===== src/rtl/mdu_iter_if.sv =====
// EXE <-> multiply/divide unit HI/LO interface. EXE is the master; mdu_iter is the slave.
interface mdu_iter_if #(
    parameter int unsigned WIDTH = 32
);
    logic             start;
    logic [1:0]       op;
    logic [WIDTH-1:0] rs_val;
    logic [WIDTH-1:0] rt_val;
    logic             hi_we;
    logic             lo_we;
    logic [WIDTH-1:0] hilo_wd;
    logic             rd_hilo;
    logic             abort;
    logic [WIDTH-1:0] hi;
    logic [WIDTH-1:0] lo;
    logic             busy;
    logic             done;
    logic             stall_req;

    modport master (
        output start, op, rs_val, rt_val, hi_we, lo_we, hilo_wd, rd_hilo, abort,
        input  hi, lo, busy, done, stall_req
    );

    modport slave (
        input  start, op, rs_val, rt_val, hi_we, lo_we, hilo_wd, rd_hilo, abort,
        output hi, lo, busy, done, stall_req
    );
endinterface


===== src/rtl/mdu_iter.sv =====
// Iterative MULT/MULTU/DIV/DIVU unit owning HI/LO; one shift-add/subtract step per cycle.
// Define MDU_FAST_MUL_EN for a single-cycle combinational multiply (divide stays iterative).
module mdu_iter #(
    parameter int unsigned WIDTH = 32
) (
    input logic        i_clk,
    input logic        i_rst,
    mdu_iter_if.slave  io_hilo
);
    localparam int unsigned CntW = (WIDTH > 1) ? $clog2(WIDTH) : 1;

    typedef enum logic [1:0] {StIdle, StRun, StFix} state_e;

    state_e             r_state, w_state_nxt;
    logic [CntW-1:0]    r_cnt, w_cnt_nxt;
    logic               r_is_div, w_is_div_nxt;
    logic               r_neg_q, w_neg_q_nxt;
    logic               r_neg_r, w_neg_r_nxt;
    logic               r_div0, w_div0_nxt;
    logic [WIDTH-1:0]   r_dvsr, w_dvsr_nxt;
    logic [2*WIDTH-1:0] r_acc, w_acc_nxt;
    logic [WIDTH-1:0]   r_hi, w_hi_nxt;
    logic [WIDTH-1:0]   r_lo, w_lo_nxt;
    logic               r_done, w_done_nxt;

    logic               w_busy;
    logic               w_accept;
    logic               w_rs_neg, w_rt_neg;
    logic [WIDTH-1:0]   w_rs_mag, w_rt_mag;
    logic [WIDTH:0]     w_mul_sum;
    logic [2*WIDTH-1:0] w_mul_step;
    logic [WIDTH:0]     w_shift;
    logic [WIDTH+1:0]   w_diff;
    logic               w_qbit;
    logic [WIDTH-1:0]   w_rem_step;
    logic [2*WIDTH-1:0] w_div_step;
    logic [WIDTH-1:0]   w_rem, w_quo;
    logic [WIDTH-1:0]   w_rem_neg, w_quo_neg;
    logic [2*WIDTH-1:0] w_prod_neg;
    logic               w_fast_mul;
    logic [2*WIDTH-1:0] w_fast_prod;

    assign w_busy   = (r_state != StIdle);
    assign w_accept = (r_state == StIdle) & io_hilo.start & ~io_hilo.abort;

    // Signed ops work on magnitudes; signs are re-applied in StFix.
    assign w_rs_neg = io_hilo.op[0] & io_hilo.rs_val[WIDTH-1];
    assign w_rt_neg = io_hilo.op[0] & io_hilo.rt_val[WIDTH-1];
    assign w_rs_mag = w_rs_neg ? -io_hilo.rs_val : io_hilo.rs_val;
    assign w_rt_mag = w_rt_neg ? -io_hilo.rt_val : io_hilo.rt_val;

`ifdef MDU_FAST_MUL_EN
    assign w_fast_mul  = ~io_hilo.op[1];
    assign w_fast_prod = {{WIDTH{w_rs_neg}}, io_hilo.rs_val} * {{WIDTH{w_rt_neg}}, io_hilo.rt_val};
`else
    assign w_fast_mul  = 1'b0;
    assign w_fast_prod = '0;
`endif

    // Multiply: acc = {partial product, remaining multiplier bits}, shifted right each step.
    assign w_mul_sum  = {1'b0, r_acc[2*WIDTH-1:WIDTH]} + (r_acc[0] ? {1'b0, r_dvsr} : '0);
    assign w_mul_step = {w_mul_sum, r_acc[WIDTH-1:1]};

    // Divide: acc = {partial remainder, dividend bits shifting out / quotient bits shifting in}.
    assign w_shift    = {r_acc[2*WIDTH-1:WIDTH], r_acc[WIDTH-1]};
    assign w_diff     = {1'b0, w_shift} - {2'b0, r_dvsr};
    assign w_qbit     = ~w_diff[WIDTH+1];
    assign w_rem_step = w_qbit ? w_diff[WIDTH-1:0] : w_shift[WIDTH-1:0];
    assign w_div_step = {w_rem_step, r_acc[WIDTH-2:0], w_qbit};

    // With a zero divisor the remainder ends up equal to |rs|, so the sign fix restores raw rs.
    assign w_rem      = r_acc[2*WIDTH-1:WIDTH];
    assign w_quo      = r_acc[WIDTH-1:0];
    assign w_rem_neg  = -w_rem;
    assign w_quo_neg  = -w_quo;
    assign w_prod_neg = -r_acc;

    always_comb begin
        w_state_nxt  = r_state;
        w_cnt_nxt    = r_cnt;
        w_is_div_nxt = r_is_div;
        w_neg_q_nxt  = r_neg_q;
        w_neg_r_nxt  = r_neg_r;
        w_div0_nxt   = r_div0;
        w_dvsr_nxt   = r_dvsr;
        w_acc_nxt    = r_acc;
        w_hi_nxt     = r_hi;
        w_lo_nxt     = r_lo;
        w_done_nxt   = 1'b0;

        unique case (r_state)
            StIdle: begin
                if (w_accept && w_fast_mul) begin
                    {w_hi_nxt, w_lo_nxt} = w_fast_prod;
                    w_done_nxt           = 1'b1;
                end else if (w_accept) begin
                    w_state_nxt  = StRun;
                    w_cnt_nxt    = '0;
                    w_is_div_nxt = io_hilo.op[1];
                    w_neg_q_nxt  = w_rs_neg ^ w_rt_neg;
                    w_neg_r_nxt  = w_rs_neg;
                    w_div0_nxt   = io_hilo.op[1] & (io_hilo.rt_val == '0);
                    if (io_hilo.op[1]) begin
                        w_dvsr_nxt = w_rt_mag;
                        w_acc_nxt  = {{WIDTH{1'b0}}, w_rs_mag};
                    end else begin
                        w_dvsr_nxt = w_rs_mag;
                        w_acc_nxt  = {{WIDTH{1'b0}}, w_rt_mag};
                    end
                end else if (!io_hilo.start) begin
                    if (io_hilo.hi_we) w_hi_nxt = io_hilo.hilo_wd;
                    if (io_hilo.lo_we) w_lo_nxt = io_hilo.hilo_wd;
                end
            end
            StRun: begin
                if (io_hilo.abort) begin
                    w_state_nxt = StIdle;
                end else begin
                    w_acc_nxt = r_is_div ? w_div_step : w_mul_step;
                    w_cnt_nxt = r_cnt + CntW'(1);
                    if (r_cnt == CntW'(WIDTH - 1)) w_state_nxt = StFix;
                end
            end
            StFix: begin
                w_state_nxt = StIdle;
                if (!io_hilo.abort) begin
                    w_done_nxt = 1'b1;
                    if (r_is_div) begin
                        w_lo_nxt = r_div0 ? '1 : (r_neg_q ? w_quo_neg : w_quo);
                        w_hi_nxt = r_neg_r ? w_rem_neg : w_rem;
                    end else begin
                        {w_hi_nxt, w_lo_nxt} = r_neg_q ? w_prod_neg : r_acc;
                    end
                end
            end
            default: w_state_nxt = StIdle;
        endcase
    end

    always_ff @(posedge i_clk) begin
        if (i_rst) begin
            r_state  <= StIdle;
            r_cnt    <= '0;
            r_is_div <= 1'b0;
            r_neg_q  <= 1'b0;
            r_neg_r  <= 1'b0;
            r_div0   <= 1'b0;
            r_dvsr   <= '0;
            r_acc    <= '0;
            r_hi     <= '0;
            r_lo     <= '0;
            r_done   <= 1'b0;
        end else begin
            r_state  <= w_state_nxt;
            r_cnt    <= w_cnt_nxt;
            r_is_div <= w_is_div_nxt;
            r_neg_q  <= w_neg_q_nxt;
            r_neg_r  <= w_neg_r_nxt;
            r_div0   <= w_div0_nxt;
            r_dvsr   <= w_dvsr_nxt;
            r_acc    <= w_acc_nxt;
            r_hi     <= w_hi_nxt;
            r_lo     <= w_lo_nxt;
            r_done   <= w_done_nxt;
        end
    end

    assign io_hilo.hi        = r_hi;
    assign io_hilo.lo        = r_lo;
    assign io_hilo.busy      = w_busy;
    assign io_hilo.done      = r_done;
    assign io_hilo.stall_req = w_busy & (io_hilo.start | io_hilo.rd_hilo |
                                         io_hilo.hi_we | io_hilo.lo_we);
endmodule


===== src/flat_wrapper.sv =====
// flat-port wrapper written by rule: the top's interface ports become plain ports
module mdu_iter_flat 
#(
    parameter int unsigned WIDTH = 32
)
  (i_clk, i_rst, io_hilo_start, io_hilo_op, io_hilo_rs_val, io_hilo_rt_val, io_hilo_hi_we, io_hilo_lo_we, io_hilo_hilo_wd, io_hilo_rd_hilo, io_hilo_abort, io_hilo_hi, io_hilo_lo, io_hilo_busy, io_hilo_done, io_hilo_stall_req);
  mdu_iter_if #(.WIDTH(WIDTH)) io_hilo_i ();
  input logic i_clk;
  input logic i_rst;
  input wire logic [$bits(io_hilo_i.start)-1:0] io_hilo_start;
  input wire logic [$bits(io_hilo_i.op)-1:0] io_hilo_op;
  input wire logic [$bits(io_hilo_i.rs_val)-1:0] io_hilo_rs_val;
  input wire logic [$bits(io_hilo_i.rt_val)-1:0] io_hilo_rt_val;
  input wire logic [$bits(io_hilo_i.hi_we)-1:0] io_hilo_hi_we;
  input wire logic [$bits(io_hilo_i.lo_we)-1:0] io_hilo_lo_we;
  input wire logic [$bits(io_hilo_i.hilo_wd)-1:0] io_hilo_hilo_wd;
  input wire logic [$bits(io_hilo_i.rd_hilo)-1:0] io_hilo_rd_hilo;
  input wire logic [$bits(io_hilo_i.abort)-1:0] io_hilo_abort;
  output wire logic [$bits(io_hilo_i.hi)-1:0] io_hilo_hi;
  output wire logic [$bits(io_hilo_i.lo)-1:0] io_hilo_lo;
  output wire logic [$bits(io_hilo_i.busy)-1:0] io_hilo_busy;
  output wire logic [$bits(io_hilo_i.done)-1:0] io_hilo_done;
  output wire logic [$bits(io_hilo_i.stall_req)-1:0] io_hilo_stall_req;
  assign io_hilo_i.start = io_hilo_start;
  assign io_hilo_i.op = io_hilo_op;
  assign io_hilo_i.rs_val = io_hilo_rs_val;
  assign io_hilo_i.rt_val = io_hilo_rt_val;
  assign io_hilo_i.hi_we = io_hilo_hi_we;
  assign io_hilo_i.lo_we = io_hilo_lo_we;
  assign io_hilo_i.hilo_wd = io_hilo_hilo_wd;
  assign io_hilo_i.rd_hilo = io_hilo_rd_hilo;
  assign io_hilo_i.abort = io_hilo_abort;
  assign io_hilo_hi = io_hilo_i.hi;
  assign io_hilo_lo = io_hilo_i.lo;
  assign io_hilo_busy = io_hilo_i.busy;
  assign io_hilo_done = io_hilo_i.done;
  assign io_hilo_stall_req = io_hilo_i.stall_req;
  mdu_iter #(.WIDTH(WIDTH)) u_core (.i_clk(i_clk), .i_rst(i_rst), .io_hilo(io_hilo_i));
endmodule

===== config.mk =====
export PLATFORM = ihp-sg13g2
export DESIGN_NAME = mdu_iter_flat
export DESIGN_NICKNAME = d
export VERILOG_FILES = /design/src/rtl/mdu_iter_if.sv /design/src/rtl/mdu_iter.sv /design/src/flat_wrapper.sv
export SDC_FILE = /design/constraint.sdc
export NUM_CORES = 1
export LEC_CHECK = 0
export ABC_AREA = 1
export ABC_CLOCK_PERIOD_IN_PS = 3930
export BUFFER_PORTS_ARGS = -buffer_cell sg13g2_buf_1
export CAP_MARGIN = 30
export CORE_ASPECT_RATIO = 0.75
export CORE_MARGIN = 24
export CORE_UTILIZATION = 55
export DETAILED_ROUTE_END_ITERATION = 10
export PLACE_DENSITY = 0.76
export SYNTH_ARGS = -nofsm -noshare
export SYNTH_HDL_FRONTEND = slang
export SYNTH_SLANG_ARGS = --single-unit

===== constraint.sdc =====
create_clock -name i_clk -period 3.93 [get_ports i_clk]
set_input_delay 0.393 -clock i_clk [delete_from_list [all_inputs] [get_ports i_clk]]
set_output_delay 0.393 -clock i_clk [all_outputs]
set_load 0.05 [all_outputs]

==> results of run 1 <==
stage by stage:
stage	std cells	setup TNS, ns	total power [W]	hold slack, ns
final	2783	-0.8202	0.005353	0.2147
after global routing	2783	-6.430	0.005519	0.1940
after CTS	2699	0	0.005254	0.1878
after detailed placement	2636	-0.05339	0.003433	0.2856
after global placement	2636	0	0.003413	0.2814
after floorplan	2454	0	0.003138	0.2701
logic make-up (layout without fill, tap and decap cells):
kind of cell / after synthesis / after routing / share of synthesized area [%]
compound gates: 752 / 752 / 27.09
xor+xnor: 100 / 100 / 5.469
buf+inv: 420 / 749 / 10.03
flops: 172 / 172 / 31.74
other cells: 1 / 172 / 0.02734
simple gates: 838 / 838 / 25.63
worst max-delay path, delay by kind of cell, from the launching register on:
family,cells,cell delay (ns)
buffers and inverters,5,0.22
and+or+nand+nor,35,3.18
AOI/OAI and AO/OA,4,0.39
DFF,1,0.20
sequential cells by signal (all words and copies together), names as in the netlist:
register	flops
u_core.io_hilo.done	1
u_core.io_hilo.hi	32
u_core.io_hilo.lo	32
u_core.r_acc	64
u_core.r_cnt	5
u_core.r_div0	1
u_core.r_dvsr	32
u_core.r_is_div	1
u_core.r_neg_q	1
u_core.r_neg_r	1
u_core.r_state	2
how the worst min path moves through the flow:
| stage | start | end | slack (ns) | cells after the start |
|---|---|---|---|---|
| 2_1_floorplan | u_core.r_cnt[1] | u_core.r_cnt[1] | 0.27 | 2 |
| 3_3_place_gp | u_core.r_cnt[1] | u_core.r_cnt[1] | 0.28 | 2 |
| 3_5_place_dp | u_core.r_cnt[2] | u_core.r_cnt[2] | 0.29 | 2 |
| 4_1_cts | io_hilo_abort | u_core.io_hilo.done | 0.19 | 2 |
| 5_1_grt | io_hilo_abort | u_core.io_hilo.done | 0.19 | 2 |
| 6_report | io_hilo_abort | u_core.io_hilo.done | 0.21 | 2 |
power by group:
part           internal (W)  switching (W)  total [W]
sequential          0.00250      0.0000666    0.00257
clock               0.00122       0.000627    0.00185
combinational      0.000287       0.000652   0.000939
what timing repair did:
item | in CTS | in global routing
pin swaps | 0 | 24
endpoints found under the setup margin | 2 | 66
setup buffers | 2 | 89
gates resized for setup | 0 | 42
hold endpoints to repair | 0 | 0
per-layer routing:
metal | vias to the layer above | GRT usage (%) | share of wire [%]
Metal3 | 1087 | 23.13 | 46
Metal2 | 8242 | 31.52 | 45
Metal1 | 8565 | - | -
Metal4 | 55 | 0.6685 | 8.0
Metal5 | - | 0.1534 | 0.85
cell type report:
| type | instances | share of cell area (%) |
|---|---|---|
| inverter | 234 | 4.117 |
| timing repair buffer | 454 | 10.64 |
| tie | 172 | 3.967 |
| clock buffer | 49 | 4.780 |
| sequential | 172 | 26.80 |
| clock inverter | 12 | 0.2076 |
| multi-input combinational | 1690 | 49.49 |
placed cells by master, fill, tap and decap left out, drive strengths merged:
cell type and count:
nand4 4, a22oi 37, a21oi 380, nand3b 15
o21ai 277, nand2b 45, a21o 13, or3 1
tiehi 172, nand2 325, inv 246, dfrbpq 172
nor3 63, a221oi 45, nor2 225, nor4 6
or2 3, xnor2 71, buf 503, xor2 29
nor2b 29, and2 8, nand3 114
==> results.sh, run 1 <==
export IMPL_outcome="complete, but fails checks"
export IMPL_violations="max-fanout violations, negative setup slack"
export IMPL_cts_sink_count=172
export IMPL_crit_path_start="u_core.r_acc[0]"
export IMPL_cts_tree="built"
export IMPL_diodes=0
export IMPL_chipWidth_um=301.7
export IMPL_path_common_cell="nor2_2"
export IMPL_clockBufferDepth=3
export IMPL_htreeDepth=5
export IMPL_vias=17950
export IMPL_metal4_length_mm=6.295
export IMPL_fmax_mhz=241.9
export IMPL_synth_area_leaders="dfrbpq_1, a21oi_1, o21ai_1"
export IMPL_gp_congestion=0.5658
export IMPL_crit_arrival_ns=4.39
export IMPL_die_area_um2=71880
export IMPL_crit_fanout=4
export IMPL_port_buffers=171
export IMPL_insertion_delay_ns=0.38
export IMPL_synthCells=2283
export IMPL_crit_type="flop to flop"
export IMPL_rsz0062_at_grt="true"
export IMPL_ioPinCount=172
export IMPL_wl_per_cell_um=28.45
export IMPL_wl_metal3_mm=36.31
export IMPL_critical_path_max_stage_delay_ns=0.20
export IMPL_crit_path_end="u_core.io_hilo.hi[31]"
export IMPL_ys_types=31
export IMPL_hold_class="input port to flop"
export IMPL_clockRootBuffer="buf_8"
export IMPL_fin_util_pct=67.03
export IMPL_setup_violations=9
export IMPL_start_kind="flop"
export IMPL_yosys_area_top_type="dfrbpq_1"
export IMPL_tightestPinTransition_ns=0.5534
export IMPL_clock_skew_ns=0.01067
export IMPL_drc_errors=0
export IMPL_relSlewSlack_pct=77.93
export IMPL_syn_area_um2=26540
export IMPL_hold_viol=0
export IMPL_rows=49
export IMPL_tritoncts_num_buffers=49
export IMPL_finalCritPeriodShare_pct=105.2
export IMPL_reg2reg_depth=44
export IMPL_synthFlopType="dfrbpq_1"
export IMPL_synth_most_common_cell="a21oi_1"
export IMPL_multi_input_area_um2=15570
export IMPL_drtIter0Drc=1727
export IMPL_r2r_start="u_core.r_acc[0]"
export IMPL_cts_clk_slew_worst_paths_ns=0.03
export IMPL_final_design_area_no_fill_um2=31470
export IMPL_ys_seq_area_share_pct=31.74
export IMPL_drv_slew=0
export IMPL_crit_slowest_cell="dfrbpq_1"
export IMPL_wirelength_mm=79.18
export IMPL_ys_warn_count=1
export IMPL_drt_pre_antenna_iters=5
export IMPL_cts_hold_buffers=0
export IMPL_gr_usage_all_layers_pct=13.68
export IMPL_grt_antenna_before_repair=0
export IMPL_worstSetupEndpointType="flop"
export IMPL_synth_seq_cells=172
export IMPL_die_y_um=238.3
export IMPL_finalNetCount=2878
export IMPL_drv_fanout=1
export IMPL_grt_pass1_vias=16430
export IMPL_dp_slack_ns=-0.03297
export IMPL_dp_hpwl_mm=63.71
export IMPL_initial_core_util_pct=56.55
export IMPL_ant_nets=0
export IMPL_overflow=0
export IMPL_grt_pass1_wl_mm=115.1
export IMPL_final_layout_size_suffix_gt1_share_pct=4.923
export IMPL_ff2ff_setup_slack_ns=-0.20
export IMPL_area_growth_pct=18.54
export IMPL_post_route_min_period_ns=4.133
export IMPL_regToRegEndpoint="u_core.io_hilo.hi[31]"
export IMPL_n_fill_cell=2523
export IMPL_tap_cells=0
export IMPL_core_area_um2=46940
export IMPL_via_per_inst=6.450
export IMPL_synth_top_area_share_pct=31.74
export IMPL_metal2_length_mm=35.90
export IMPL_crit_required_ns=4.18
export IMPL_drv_cap=0
export IMPL_grt_max_degree=17
export IMPL_postPlaceCellArea_um2=29110
export IMPL_p_per_area_nw_per_um2=170.1
export IMPL_irDropWorstVdd_mv=7.845
export IMPL_syn_avg_cell_area_um2=11.63
export IMPL_p_leak_nw=1104
export IMPL_netlist_top_cells_count="a21oi_1, nand2_1, o21ai_1"
export IMPL_finalWorstSetupSlack_ns=-0.2032
export IMPL_final_seq_area_um2=8432
Power figures use the tool's default switching activity.
==> inputs of run 2 (changes only) <==
--- a/config.mk
+++ b/config.mk
@@ -5,7 +5,6 @@
 export SDC_FILE = /design/constraint.sdc
 export NUM_CORES = 1
 export LEC_CHECK = 0
-export ABC_AREA = 1
 export ABC_CLOCK_PERIOD_IN_PS = 3930
 export BUFFER_PORTS_ARGS = -buffer_cell sg13g2_buf_1
 export CAP_MARGIN = 30
@@ -13,7 +12,7 @@
 export CORE_MARGIN = 24
 export CORE_UTILIZATION = 55
 export DETAILED_ROUTE_END_ITERATION = 10
-export PLACE_DENSITY = 0.76
+export PLACE_DENSITY = 0.75
 export SYNTH_ARGS = -nofsm -noshare
 export SYNTH_HDL_FRONTEND = slang
 export SYNTH_SLANG_ARGS = --single-unit
==> results.sh, run 2 <==
export IMPL_synth_seq_cells=172
export IMPL_hold_class="input port to flop"
export IMPL_vias=18070
export IMPL_drv_fanout=1
export IMPL_htreeDepth=5
export IMPL_cts_sink_count=172
export IMPL_min_path_cells=3
export IMPL_die_y_um=251.4
export IMPL_rsz0062_at_grt="false"
export IMPL_fin_util_pct=61.56
export IMPL_reg2reg_depth=15
export IMPL_ys_seq_area_share_pct=27.78
export IMPL_crit_required_ns=4.20
export IMPL_final_layout_size_suffix_gt1_share_pct=2.973
export IMPL_hold_viol=0
export IMPL_tightestPinTransition_ns=0.5830
export IMPL_cts_clk_slew_worst_paths_ns=0.04
export IMPL_chipWidth_um=319.2
export IMPL_fmax_mhz=320.8
export IMPL_initial_core_util_pct=55.93
export IMPL_grt_max_degree=17
export IMPL_tap_cells=0
export IMPL_gp_congestion=0.5900
export IMPL_setup_violations=0
export IMPL_r2r_start="u_core.r_acc[32]"
export IMPL_hold_end="u_core.io_hilo.hi[19]"
export IMPL_tns_ns=0
export IMPL_yosys_area_top_type="dfrbpq_1"
export IMPL_drv_slew=0
export IMPL_syn_avg_cell_area_um2=12.42
export IMPL_start_kind="flop"
export IMPL_wirelength_mm=82.48
export IMPL_outcome="complete, but fails checks"
export IMPL_syn_area_um2=30330
export IMPL_regToRegEndpoint="u_core.r_acc[35]"
export IMPL_ff2ff_setup_slack_ns=0.81
export IMPL_clockBufferDepth=3
export IMPL_core_area_um2=54240
export IMPL_ioPinCount=172
export IMPL_n_fill_cell=3022
export IMPL_final_cell_mix="buf_1, nor2_1, nand2_1"
export IMPL_irDropWorstVdd_mv=5.683
export IMPL_grt_pass1_vias=17510
export IMPL_clock_skew_ns=0.02113
export IMPL_min_from="io_hilo_hilo_wd[19]"
export IMPL_finalCritPeriodShare_pct=79.31
export IMPL_cts_hold_buffers=0
export IMPL_wl_per_cell_um=29.91
export IMPL_insertion_delay_ns=0.39
export IMPL_port_buffers=171
export IMPL_die_area_um2=80230
export IMPL_relSlewSlack_pct=76.75
export IMPL_via_per_inst=6.552
export IMPL_cts_setup_buffers=0
export IMPL_grt_pass1_wl_mm=123.7
export IMPL_finalNetCount=2853
export IMPL_netlist_top_cells_count="nor2_1, nand2_1, a21oi_1"
export IMPL_p_leak_nw=1436
export IMPL_synth_most_common_cell="nor2_1"
export IMPL_largest_reg_flops=64
export IMPL_clockRootBuffer="buf_8"
export IMPL_rows=53
export IMPL_diodes=0
export IMPL_synthCells=2443
export IMPL_post_route_min_period_ns=3.117
export IMPL_cts_tree="built"
export IMPL_ys_warn_count=1
export IMPL_top_register="u_core.r_acc"
export IMPL_worstSetupEndpointType="flop"
export IMPL_synthFlopType="dfrbpq_1"
export IMPL_synth_area_leaders="dfrbpq_1, xnor2_1, nor2_1"
export IMPL_drtIter0Drc=1631
export IMPL_p_per_area_nw_per_um2=157.2
export IMPL_grt_antenna_before_repair=0
export IMPL_dp_hpwl_mm=68.02
export IMPL_synth_top_area_share_pct=27.78
export IMPL_drv_cap=0
export IMPL_ant_nets=0
export IMPL_tritoncts_num_buffers=49
export IMPL_crit_arrival_ns=3.39
export IMPL_gr_usage_all_layers_pct=13.17
export IMPL_drc_errors=0
export IMPL_crit_fanout=8
export IMPL_drt_pre_antenna_iters=5
export IMPL_violations="max-fanout violations"
export IMPL_ys_types=39
export IMPL_overflow=0
export IMPL_cts_resized=0
export IMPL_area_growth_pct=10.07
export IMPL_crit_type="flop to flop"
export IMPL_final_common_cell="buf_1"
[run 2: metrics by stage]
step / std cells / hold WS [ns] / worst slack (ns) / power (W) / instance area (um2)
finish: 2758 / 0.2657 / 0.8130 / 0.005249 / 33390
global route: 2758 / 0.2270 / 0.6294 / 0.005402 / 33390
CTS: 2758 / 0.2189 / 0.9081 / 0.005222 / 33390
detailed placement: 2697 / 0.2900 / 0.9151 / 0.003375 / 31820
global placement: 2697 / 0.2860 / 0.9663 / 0.003355 / 31820
floorplan: 2614 / 0.2840 / 1.547 / 0.003159 / 31570
[run 2: cell families after synthesis]
kind of cell	count (synthesis)	share of synthesized area, %
flops	172	27.78
other cells	1	0.02393
xor+xnor	240	11.49
simple gates	937	26.02
compound gates	617	20.22
mux	70	4.187
buf+inv	406	10.29
[run 2: how the worst max path moves through the flow]
| stage | from | end | slack, ns |
|---|---|---|---|
| 3_5_place_dp | u_core.r_acc[32] | u_core.r_acc[35] | 0.92 |
| 2_1_floorplan | io_hilo_rs_val[0] | u_core.r_acc[30] | 1.55 |
| 4_1_cts | u_core.r_acc[32] | u_core.r_acc[35] | 0.91 |
| 3_3_place_gp | io_hilo_rs_val[0] | u_core.r_dvsr[30] | 0.97 |
| 6_report | u_core.r_acc[32] | u_core.r_acc[35] | 0.81 |
| 5_1_grt | u_core.r_acc[32] | u_core.r_acc[38] | 0.63 |
[run 2: final cells by class]
cell class | count | area, um2 | share of cell area, %
Sequential cell | 172 | 8426 | 25.24
Timing Repair Buffer | 387 | 2809 | 8.412
Inverter | 102 | 557.0 | 1.668
Clock buffer | 49 | 1504 | 4.505
Multi-Input combinational cell | 1864 | 18780 | 56.24
Tie cell | 172 | 1248 | 3.739
Clock inverter | 12 | 65.32 | 0.1956
[run 2: critical path, stage by stage, from the launching register on]
cell and delay (ns):
dfrbpq_1 0.23, buf_1 0.21, nand2b_2 0.09, a221oi_1 0.26, o21ai_1 0.17, nand3b_1 0.20
a21o_1 0.21, a21o_1 0.16, a221oi_1 0.25, o21ai_1 0.17, a22oi_1 0.33, buf_1 0.28
nand3_1 0.14, xor2_1 0.12, o21ai_1 0.09, and2_1 0.11
[run 2: report_power, final]
group	switching, W	internal (W)
sequential	0.0000663	0.00247
combinational	0.000552	0.000294
clock	0.000647	0.00122
total	0.00127	0.00398
[run 2: metal layers]
metal	share of wire [%]	routed length (um)	track usage [%]
Metal3	47	38790	22.47
Metal5	0.95	786	0.2330
Metal4	6.8	5638	0.5015
Metal2	45	37260	30.31
==> inputs of run 3 (changes only) <==
--- a/config.mk
+++ b/config.mk
@@ -5,14 +5,15 @@
 export SDC_FILE = /design/constraint.sdc
 export NUM_CORES = 1
 export LEC_CHECK = 0
-export ABC_CLOCK_PERIOD_IN_PS = 3930
+export ABC_AREA = 1
+export ABC_CLOCK_PERIOD_IN_PS = 2500
 export BUFFER_PORTS_ARGS = -buffer_cell sg13g2_buf_1
 export CAP_MARGIN = 30
 export CORE_ASPECT_RATIO = 0.75
 export CORE_MARGIN = 24
 export CORE_UTILIZATION = 55
 export DETAILED_ROUTE_END_ITERATION = 10
-export PLACE_DENSITY = 0.75
+export PLACE_DENSITY = 0.79
 export SYNTH_ARGS = -nofsm -noshare
 export SYNTH_HDL_FRONTEND = slang
 export SYNTH_SLANG_ARGS = --single-unit
==> constraint.sdc (replaced) <==
create_clock -name i_clk -period 2.5 [get_ports i_clk]
set_input_delay 0.25 -clock i_clk [delete_from_list [all_inputs] [get_ports i_clk]]
set_output_delay 0.25 -clock i_clk [all_outputs]
set_load 0.05 [all_outputs]
==> results.sh, run 3 (synthesis gave the netlist of run 1 again) <==
export IMPL_ioPinCount=172
export IMPL_finalCritPeriodShare_pct=165.0
export IMPL_p_per_area_nw_per_um2=247.5
export IMPL_hold_worst_slack_ns=0.05900
export IMPL_outcome="complete, but fails checks"
export IMPL_initial_core_util_pct=56.55
export IMPL_hold_class="input port to flop"
export IMPL_critical_path_max_stage_delay_ns=0.21
export IMPL_drv_slew=0
export IMPL_drv_fanout=1
export IMPL_tns_ns=-110.92
export IMPL_clockRootBuffer="buf_8"
export IMPL_finalNetCount=3464
export IMPL_final_cell_mix="buf_1, a21oi_1, o21ai_1"
export IMPL_drtIter0Drc=2961
export IMPL_grt_pass1_vias=19820
export IMPL_tap_cells=0
export IMPL_die_y_um=238.3
export IMPL_port_buffers=171
export IMPL_start_kind="flop"
export IMPL_rows=49
export IMPL_p_leak_nw=876.8
export IMPL_crit_required_ns=2.76
export IMPL_violations="max-fanout violations, negative setup slack"
export IMPL_htreeDepth=5
export IMPL_clockBufferDepth=3
export IMPL_grt_antenna_before_repair=0
export IMPL_n_fill_cell=1971
export IMPL_ant_nets=0
export IMPL_cts_tree="built"
export IMPL_finalWorstSetupSlack_ns=-1.624
export IMPL_die_area_um2=71880
export IMPL_via_per_inst=6.712
export IMPL_grt_max_degree=17
export IMPL_insertion_delay_ns=0.40
export IMPL_crit_fanout=3
export IMPL_path_common_cell="nor2_2"
export IMPL_tightestPinTransition_ns=0.4237
export IMPL_drc_errors=0
export IMPL_clock_skew_ns=0.02022
export IMPL_post_route_min_period_ns=4.124
export IMPL_gr_usage_all_layers_pct=17.07
export IMPL_area_growth_pct=40.14
export IMPL_chipWidth_um=301.7
export IMPL_cpLargestDelayFamily="simple AND/OR/NAND/NOR gates"
export IMPL_final_design_area_no_fill_um2=37200
export IMPL_drt_pre_antenna_iters=7
export IMPL_final_common_cell="buf_1"
export IMPL_largest_reg_flops=64
export IMPL_wirelength_mm=103.4
export IMPL_path_buf_inv=9
export IMPL_tritoncts_num_buffers=49
export IMPL_postPlaceCellArea_um2=32050
export IMPL_crit_type="flop to flop"
export IMPL_crit_slowest_cell="dfrbpq_2"
export IMPL_cts_hold_buffers=0
export IMPL_relSlewSlack_pct=83.10
export IMPL_rsz0062_at_grt="true"
export IMPL_gp_congestion=0.5764
export IMPL_diodes=0
export IMPL_irDropWorstVdd_mv=7.385
export IMPL_wl_per_cell_um=30.68
export IMPL_worstSetupEndpointType="flop"
export IMPL_top_register="u_core.r_acc"
export IMPL_dp_hpwl_mm=67.43
export IMPL_cts_sink_count=172
export IMPL_hold_viol=0
export IMPL_fmax_mhz=242.5
export IMPL_overflow=0
export IMPL_drv_cap=0
export IMPL_core_area_um2=46940
export IMPL_grt_pass1_wl_mm=142.6
export IMPL_vias=22610
export IMPL_final_layout_size_suffix_gt1_share_pct=11.84
export IMPL_setup_violations=108
export IMPL_cts_clk_slew_worst_paths_ns=0.04
export IMPL_crit_arrival_ns=4.38
[run 3: cell count changes in the layout (fill, tap and decap cells not counted), sizes merged, moves of 22 or more]
cell / delta
nor4: -22
buf: +653
and2: -24
nor2: -91
inv: +132
nand2: +74
o21ai: +51
a22oi: -23
a21oi: +129
nand3: +67
mux2: -70
xor2: -46
xnor2: -94
[run 3: layout make-up]
class / count / area [um2] / share of cell area [%]
timing repair buffer: 1040 / 8248 / 22.17
clock buffer: 49 / 1504 / 4.043
multi-input combinational: 1690 / 16270 / 43.73
clock inverter: 12 / 65.32 / 0.1756
inverter: 234 / 1426 / 3.834
tie: 172 / 1248 / 3.356
sequential: 172 / 8441 / 22.69
[run 3: worst paths after layout]
path | startpoint | to | slack, ns | cells after the start
max | u_core.r_acc[0] | u_core.io_hilo.hi[25] | -1.62 | 46
min | io_hilo_abort | u_core.io_hilo.done | 0.06 | 2
max reg2reg | u_core.r_acc[0] | u_core.io_hilo.hi[25] | -1.62 | 46
min reg2reg | u_core.r_cnt[1] | u_core.r_cnt[1] | 0.30 | 2
[run 3: through the flow]
step / worst slack [ns] / util (%) / instances / power, W
after CTS: -0.8934 / 76.30 / 3314 / 0.008754
after floorplan: -1.015 / - / 2454 / 0.004984
after global placement: -0.7583 / 68.28 / 2980 / 0.005522
after global routing: -1.844 / 79.25 / 3369 / 0.009452
after detailed placement: -0.9330 / 68.28 / 2980 / 0.005571
final: -1.624 / 79.25 / 3369 / 0.009205
[run 3: report_power, final]
| part | switching [W] | internal, W |
|---|---|---|
| logic | 0.00138 | 0.000818 |
| registers | 0.000101 | 0.00393 |
| clock network | 0.00106 | 0.00192 |
[run 3: repair_timing]
item | in CTS | in global routing
setup buffers | 273 | 212
endpoints found under the setup margin | 90 | 107
resized for setup | 44 | 204
cloned | 0 | 0
pin swaps | 29 | 153
[run 3: metal layers]
| metal | share of wire [%] | global-route usage [%] | wire length, um |
|---|---|---|---|
| Metal3 | 40 | 26.11 | 40880 |
| Metal4 | 18 | 3.882 | 18700 |
| Metal2 | 41 | 39.77 | 41880 |
| Metal5 | 1.8 | 0.1582 | 1911 |
